--- src/rtl/cache_line_xfer_ctrl_pkg.sv ---
// Shared definitions for the cache data RAM line transfer controller:
// default geometry, FSM state encoding and the line-alignment helper.
package cache_line_xfer_ctrl_pkg;

   localparam int unsigned RAM_AW     = 5;
   localparam int unsigned LINE_WORDS = 2;

   typedef enum logic [3:0] {
      IDLE,
      WB_REQ,
      WB_RD,
      WB_LAT,
      WB_DATA,
      WB_RESP,
      RF_REQ,
      RF_DATA,
      DONE
   } xfer_state_t;

   // Clears the byte-offset bits of a line of 'words' 64-bit words.
   function automatic logic [31:0] line_align(input logic [31:0] addr, input int unsigned words);
      logic [31:0] mask;
      mask = 32'(words * 8) - 32'd1;
      return addr & ~mask;
   endfunction

endpackage

--- src/rtl/cache_line_xfer_ctrl.sv ---
// Miss-service controller on the data RAM port: optional victim writeback
// (RAM read -> memory write burst) followed by a line refill (read burst -> RAM).
module cache_line_xfer_ctrl
   import cache_line_xfer_ctrl_pkg::*;
#(
   parameter int unsigned RAM_AW     = cache_line_xfer_ctrl_pkg::RAM_AW,
   parameter int unsigned LINE_WORDS = cache_line_xfer_ctrl_pkg::LINE_WORDS,
   parameter int unsigned SET_W      = RAM_AW - $clog2(LINE_WORDS)
) (
   input  logic              clk,
   input  logic              rst,
   input  logic              req_valid,
   output logic              req_ready,
   input  logic              req_wb,
   input  logic [SET_W-1:0]  req_set,
   input  logic [31:0]       req_wb_addr,
   input  logic [31:0]       req_rf_addr,
   output logic              done,
   output logic              done_err,
   output logic [RAM_AW-1:0] ram_addr,
   output logic [63:0]       ram_wdata,
   output logic              ram_we,
   input  logic [63:0]       ram_rdata,
   output logic              mem_req_valid,
   input  logic              mem_req_ready,
   output logic              mem_req_write,
   output logic [31:0]       mem_req_addr,
   output logic              mem_wvalid,
   input  logic              mem_wready,
   output logic [63:0]       mem_wdata,
   output logic              mem_wlast,
   input  logic              mem_bvalid,
   input  logic              mem_rvalid,
   output logic              mem_rready,
   input  logic [63:0]       mem_rdata,
   input  logic              mem_rlast
);

   localparam int unsigned      CNT_W    = $clog2(LINE_WORDS);
   localparam logic [CNT_W-1:0] CNT_LAST = CNT_W'(LINE_WORDS - 1);

   xfer_state_t      state;
   logic [CNT_W-1:0] cnt;
   logic [SET_W-1:0] set_q;
   logic [31:0]      wb_addr_q;
   logic [31:0]      rf_addr_q;
   logic [63:0]      wbuf;
   logic             err_q;
   logic             cnt_last;

   assign cnt_last = (cnt == CNT_LAST);

   always_ff @(posedge clk) begin
      if (rst) begin
         state     <= IDLE;
         cnt       <= '0;
         err_q     <= 1'b0;
         set_q     <= '0;
         wb_addr_q <= '0;
         rf_addr_q <= '0;
         wbuf      <= '0;
      end else begin
         case (state)
            IDLE: if (req_valid) begin
               set_q     <= req_set;
               wb_addr_q <= req_wb_addr;
               rf_addr_q <= req_rf_addr;
               cnt       <= '0;
               err_q     <= 1'b0;
               state     <= req_wb ? WB_REQ : RF_REQ;
            end
            WB_REQ:  if (mem_req_ready) state <= WB_RD;
            WB_RD:   state <= WB_LAT;
            WB_LAT: begin
               wbuf  <= ram_rdata;
               state <= WB_DATA;
            end
            // cnt + 1 wraps back to zero after the last word of the line.
            WB_DATA: if (mem_wready) begin
               cnt   <= cnt + 1'b1;
               state <= cnt_last ? WB_RESP : WB_RD;
            end
            WB_RESP: if (mem_bvalid) state <= RF_REQ;
            RF_REQ:  if (mem_req_ready) state <= RF_DATA;
            RF_DATA: if (mem_rvalid) begin
               if (mem_rlast != cnt_last) err_q <= 1'b1;
               cnt <= cnt + 1'b1;
               if (cnt_last) state <= DONE;
            end
            DONE:    state <= IDLE;
            default: state <= IDLE;
         endcase
      end
   end

   assign req_ready     = (state == IDLE);
   assign mem_req_valid = (state == WB_REQ) || (state == RF_REQ);
   assign mem_req_write = (state == WB_REQ);
   assign mem_req_addr  = (state == WB_REQ) ? line_align(wb_addr_q, LINE_WORDS) :
                          (state == RF_REQ) ? line_align(rf_addr_q, LINE_WORDS) : '0;
   assign mem_wvalid    = (state == WB_DATA);
   assign mem_wdata     = (state == WB_DATA) ? wbuf : '0;
   assign mem_wlast     = (state == WB_DATA) && cnt_last;
   assign mem_rready    = (state == RF_DATA);
   assign ram_addr      = {set_q, cnt};
   assign ram_we        = (state == RF_DATA) && mem_rvalid;
   assign ram_wdata     = ram_we ? mem_rdata : '0;
   assign done          = (state == DONE);
   assign done_err      = (state == DONE) && err_q;

endmodule
--- config.mk ---
export PLATFORM = asap7
export DESIGN_NAME = cache_line_xfer_ctrl
export DESIGN_NICKNAME = d
export VERILOG_FILES = /design/src/rtl/cache_line_xfer_ctrl_pkg.sv /design/src/rtl/cache_line_xfer_ctrl.sv
export SDC_FILE = /design/constraint.sdc
export NUM_CORES = 1
export LEC_CHECK = 0
export BUFFER_PORTS_ARGS = -buffer_cell BUFx4_ASAP7_75t_R
export CAP_MARGIN = 20
export CORE_UTILIZATION = 47
export CORNER = BC
export DETAILED_ROUTE_END_ITERATION = 8
export PLACE_DENSITY_LB_ADDON = 0.05
export REMOVE_ABC_BUFFERS = 1
export SLEW_MARGIN = 20
export SYNTH_ARGS = -nofsm -noshare
export SYNTH_HDL_FRONTEND = slang
export SYNTH_SLANG_ARGS = --single-unit
--- constraint.sdc ---
# times in ps, capacitances in fF
create_clock -name clk -period 240 [get_ports clk]
set_input_delay 12 -clock clk [delete_from_list [all_inputs] [get_ports clk]]
set_output_delay 12 -clock clk [all_outputs]
set_load 5 [all_outputs]
Word-level counts from Yosys, hierarchy flattened
Index checks and enable logic that the tools add are counted.
{"block": "totals", "reg_bits": 138, "in_bits": 205, "output_inout_bits": 174, "word_cells": 57}
{"block": "op_classes", "add_sub_neg": 1, "eq_ne": 17, "n_reduce_logical": 11, "muxes": 21}
{"op": "$mux W64", "n": 2}
{"op": "$mux W32", "n": 2}
{"op": "$pmux W4 S8", "n": 1}
{"op": "$mux W4", "n": 7}
{"op": "$eq A4 B3 Y1 const B", "n": 4}
{"op": "$ne A2 B2 Y1 const B", "n": 5}
{"op": "$eq A4 B2 Y1 const B", "n": 2}
{"op": "$reduce_and A4 Y1", "n": 2}
{"op": "$reduce_and A7 Y1", "n": 1}
{"op": "$mux W3", "n": 2}
{"op": "$ne A2 B1 Y1 const B", "n": 3}
{"op": "$mux W1", "n": 5}
{"op": "$eq A4 B1 Y1 const B", "n": 1}
{"op": "$eq A4 B4 Y1 const B", "n": 1}
{"op": "$logic_not A4 Y1", "n": 1}
{"op": "$logic_and A1 B1 Y1", "n": 3}
{"op": "$pmux W1 S3", "n": 1}
{"op": "$reduce_bool A3 Y1", "n": 1}
{"op": "$pmux W1 S2", "n": 1}
{"op": "$reduce_and A2 Y1", "n": 1}
{"op": "$reduce_bool A2 Y1", "n": 1}
{"op": "$add A1 B1 Y1 const B", "n": 1}
{"op": "$logic_or A1 B1 Y1", "n": 1}
{"op": "$ne A1 B1 Y1", "n": 1}

Logic depth before layout (Yosys ltp)
{"block": "depth", "word_depth": 4, "ltp_mapped": 7, "mapped_depth_nobuf": 5}

Worst setup path before layout
OpenSTA, ideal clock, no wires.
{"block": "synth_path", "path_kind": "register to output", "start": "register state[2]", "end": "output mem_req_addr[22]", "path_stages_with_launch": 6, "t_arrival_ps": 179.1, "slack_ps": 48.9, "n_path_buf": 3, "required_time_ps": 228.0, "path_cell_list": "DFFHQNx1 -> BUFx2 -> OR4x1 -> BUFx3 -> BUFx3 -> OAI22x1"}
{"block": "synth_between", "elab_chain_len": 3}
{"element": "start: declaration", "line_no": "cache_line_xfer_ctrl.sv:42", "text": "xfer_state_t state;"}
{"element": "start signal: assignment", "line_no": "cache_line_xfer_ctrl.sv:70", "text": "state <= req_wb ? WB_REQ : RF_REQ;"}
{"element": "start signal: assignment", "line_no": "cache_line_xfer_ctrl.sv:81", "text": "state <= cnt_last ? WB_RESP : WB_RD;"}
{"element": "$eq A4 B3 Y1", "line_no": "cache_line_xfer_ctrl.sv:100", "text": "(state == RF_REQ) ? line_align(rf_addr_q, LINE_WORDS) : '0;"}
{"element": "$mux W32", "line_no": "cache_line_xfer_ctrl.sv:100"}
{"element": "$mux W32 (*)", "line_no": "cache_line_xfer_ctrl.sv:99", "text": "assign mem_req_addr = (state == WB_REQ) ? line_align(wb_addr_q, LINE_WORDS) :"}
{"element": "end: declaration", "line_no": "cache_line_xfer_ctrl.sv:27", "text": "output logic [31:0] mem_req_addr,"}
Mark *: on every way between the ends. The rest lies on a longest branch, timed or not.

Worst setup path after layout
{"block": "layout_path", "start": "register state[2]", "end": "output ram_wdata[47]"}
{"block": "layout_between", "elab_chain_len": 3}
{"element": "$eq A4 B3 Y1", "line_no": "cache_line_xfer_ctrl.sv:106", "text": "assign ram_we = (state == RF_DATA) && mem_rvalid;"}
{"element": "$logic_and A1 B1 Y1", "line_no": "cache_line_xfer_ctrl.sv:106"}
{"element": "$mux W64", "line_no": "cache_line_xfer_ctrl.sv:107", "text": "assign ram_wdata = ram_we ? mem_rdata : '0;"}
{"element": "end: declaration", "line_no": "cache_line_xfer_ctrl.sv:21", "text": "output logic [63:0] ram_wdata,"}
No other way between the ends.

==> key figures <==
Status
  – Status: complete, but fails checks
  – Failing checks: setup timing

Clock tree
  – Clock latency on the worst-skew pair: just over 60 ps
  – Max Buffers Root-to-Sink: 2
  – Clk root buf: BUFx4
  – TritonCTS clock tree: built
  – Clk sink count: between 100 and 150
  – CTS Buf Count: 17
  – Worst-path clk slew: 13 ps
  – H-tree level count: 4

Yosys
  – Library cells used by synthesis: 30
  – YS warnings: 1
  – Cells after Synth: 690
  – Leading post-synthesis cells by cell area: DFFHQNx1 (41%), OA211x2 (16%), NAND2x1 (12%)
  – Mean post-synth cell area: 0.133 µm²
  – Yosys reg bits: 130
  – Post-synthesis sequential area ratio: 0.412
  – Post-Syn Area: between 90 and 100 µm²
  – Leading area contributor after synthesis: DFFHQNx1
  – Top-area cell type share of the netlist area: 0.412

Power and ir drop
  – Pwr per Cell Area: roughly 25,000 nW/µm²
  – VDD IR max: between 10,000 and 15,000 µV
  – Pwr Total: around 4300 µW
  – LEAKAGE: between 0.1 and 0.15 µW

Layout
  – Fin util: 0.884
  – Commonest non-fill, non-tap cell in the layout: BUFx2
  – Share of post-route cells with drive strength above 1: 0.682
  – P&R area growth vs syn: 84.2%
  – Leading cell types in the layout, fill and taps excluded: BUFx2 (383), BUFx4 (282), DFFHQNx1 (127)
  – Fill cell count: ~630
  – ANT cells: 0
  – # nets final: between 1.5k and 2k

Routing
  – First-pass DRT Iterations: 4
  – Avg WL per Cell: around 2.3 µm
  – Post-Route WL: ~3.6 mm
  – Routed wl M3: about 1.7 mm
  – Via count: about 10k
  – Initial drt markers: just over 200
  – M2 Wirelength: about 1.1 mm
  – Residual DRC: 0
  – Vias/cell: about 6.8
  – ANT nets after route: 0
  – M4 WL post-DR: roughly 490 µm

Floorplanning
  – Height of the die: 16.0 µm
  – Die area: between 200 and 300 µm²
  – Initial core utilization: 0.480
  – Core Area: about 190 µm²
  – Chip width: about 16 µm
  – FP Rows: 51
  – IO Count: between 300 and 400

Worst setup path
  – Crit start category: flip-flop
  – WP data required: approximately 230 ps
  – Worst Path Max Fanout: 23
  – Critical path class: flip-flop to output pin
  – Crit path DAT: 232 ps
  – Element type at the critical path end: output pin

GRT
  – First-pass GRT wire length: about 4.6 mm
  – GRT Residual Overflow: 0
  – Largest net degree at the start of global routing: 46
  – Number of global-route vias before repair: between 8k and 9k
  – GRT Total Usage: 0.140

Timing
  – Fin crit period: roughly 240 ps
  – Fmax: 4.10 GHz
  – Clock skew: 3.62 ps
  – Setup violations, final: 33
  – Final worst slack: -3.87 ps
  – Setup Total Neg Slack: -42.9 ps
  – Fin. max-slew vios: 0
  – Period utilization: 1.02
  – Final hold viol count: 0
  – Slew margin rel.: 0.786
  – Slew @ Worst Pin: around 68 ps
  – RSZ-0062 raised after global routing: yes

Placement
  – RD Place Congestion: ~0.6
  – Post-place setup slack: about 25 ps
  – HPWL after DPL: 1.99 mm
  – I/O Buffers: roughly 370

Flow run
  – Max Cap Viol: 0

Worst hold path
  – Worst Hold Class: input port to flip-flop
==> per-layer routing <==
| layer | up-vias | part of all wire | track usage |
|---|---|---|---|
| M2 | 5347 | 0.31 | 0.292 |
| M3 | 997 | 0.48 | 0.247 |
| M5 | 0 | 0.074 | 0.0804 |
| M4 | 276 | 0.13 | 0.0768 |
| M1 | 3879 | - | - |
| M7 | - | 0 | 0 |
| M6 | 0 | 0 | 0 |
==> cell usage after synthesis (all sizes together) <==
library cell,count
DFFHQN,130
AOI21,2
AOI221,1
AND2,8
AND5,1
OA31,1
OA21,3
AND4,2
XOR2,1
OAI22,28
INV,17
OR3,3
NAND2,123
AOI211,1
NOR3,1
AO33,2
OAI21,2
OR4,5
NOR2,71
TIELO,1
AND3,67
BUF,80
AO21,12
OR2,1
OR5,2
OA211,125
==> critical path: stages, from the launching register on <==
cell      delay, ps
DFFHQNx2         47
BUFx6f           17
NOR2x2            9
AND3x4           31
BUFx12f          19
AND3x1           23
BUFx6f           16
==> metrics by stage <==
| stage | cells | cell area, µm² | hold slack [ps] |
|---|---|---|---|
| 3_5_place_dp | 1108 | 129 | 29.3 |
| 4_1_cts | 1386 | 156 | -25.6 |
| 2_1_floorplan | 613 | 85.6 | 6.73 |
| 5_1_grt | 1538 | 170 | 2.57 |
| 6_report | 1538 | 170 | 3.59 |
| 3_3_place_gp | 1108 | 129 | 29.1 |
==> where the power goes <==
part	internal (µW)	switching, µW
Sequential	1180	186
Combinational	960	849
Clock	684	398
==> kinds of logic (layout without fill, tap and decap cells) <==
| kind of cell | count (synthesis) | after routing | share of synthesized area |
|---|---|---|---|
| AO/OA/AOI/OAI | 177 | 177 | 0.232 |
| XOR/XNOR | 1 | 1 | 0.00174 |
| buffers and inverters | 97 | 840 | 0.0806 |
| flip-flops | 130 | 130 | 0.412 |
| other | 1 | 4 | 0.000475 |
| AND/OR/NAND/NOR | 284 | 284 | 0.273 |
==> final cells by class <==
class | count | area (µm²) | share of cell area
clock inverters | 8 | 1.25 | 0.00739
inverters | 17 | 0.846 | 0.00498
clock buffers | 24 | 5.54 | 0.0327
tie cells | 4 | 0.175 | 0.00103
well taps | 102 | 2.97 | 0.0175
flip-flops and latches | 130 | 38.0 | 0.224
repair buffers | 791 | 73.8 | 0.435
multi-input cells | 462 | 47.1 | 0.278
==> registers in the layout (all words and copies together), names as in the netlist <==
name / cells
err_q: 1
rf_addr_q: 28
state: 4
wbuf: 64
cnt: 1
wb_addr_q: 28
set_q: 4
==> worst paths after layout <==
kind	cells after the start	to	slack, ps	start
worst min-delay path	5	err_q	4	req_valid
worst max-delay path	6	ram_wdata[47]	-4	state[2]
worst min register to register	4	err_q	69	err_q
worst max register to register	8	wb_addr_q[8]	8	state[2]
==> repair_timing <==
| action | CTS | global route |
|---|---|---|
| gates cloned | 3 | 1 |
| gates resized for setup | 75 | 99 |
| hold endpoints to repair | 129 | 51 |
| pin swaps | 7 | 8 |
| setup buffers | 11 | 1 |
| setup endpoints to repair | 158 | 156 |
| hold buffers | 232 | 150 |
Note: power is estimated with default switching activity, not from simulation.
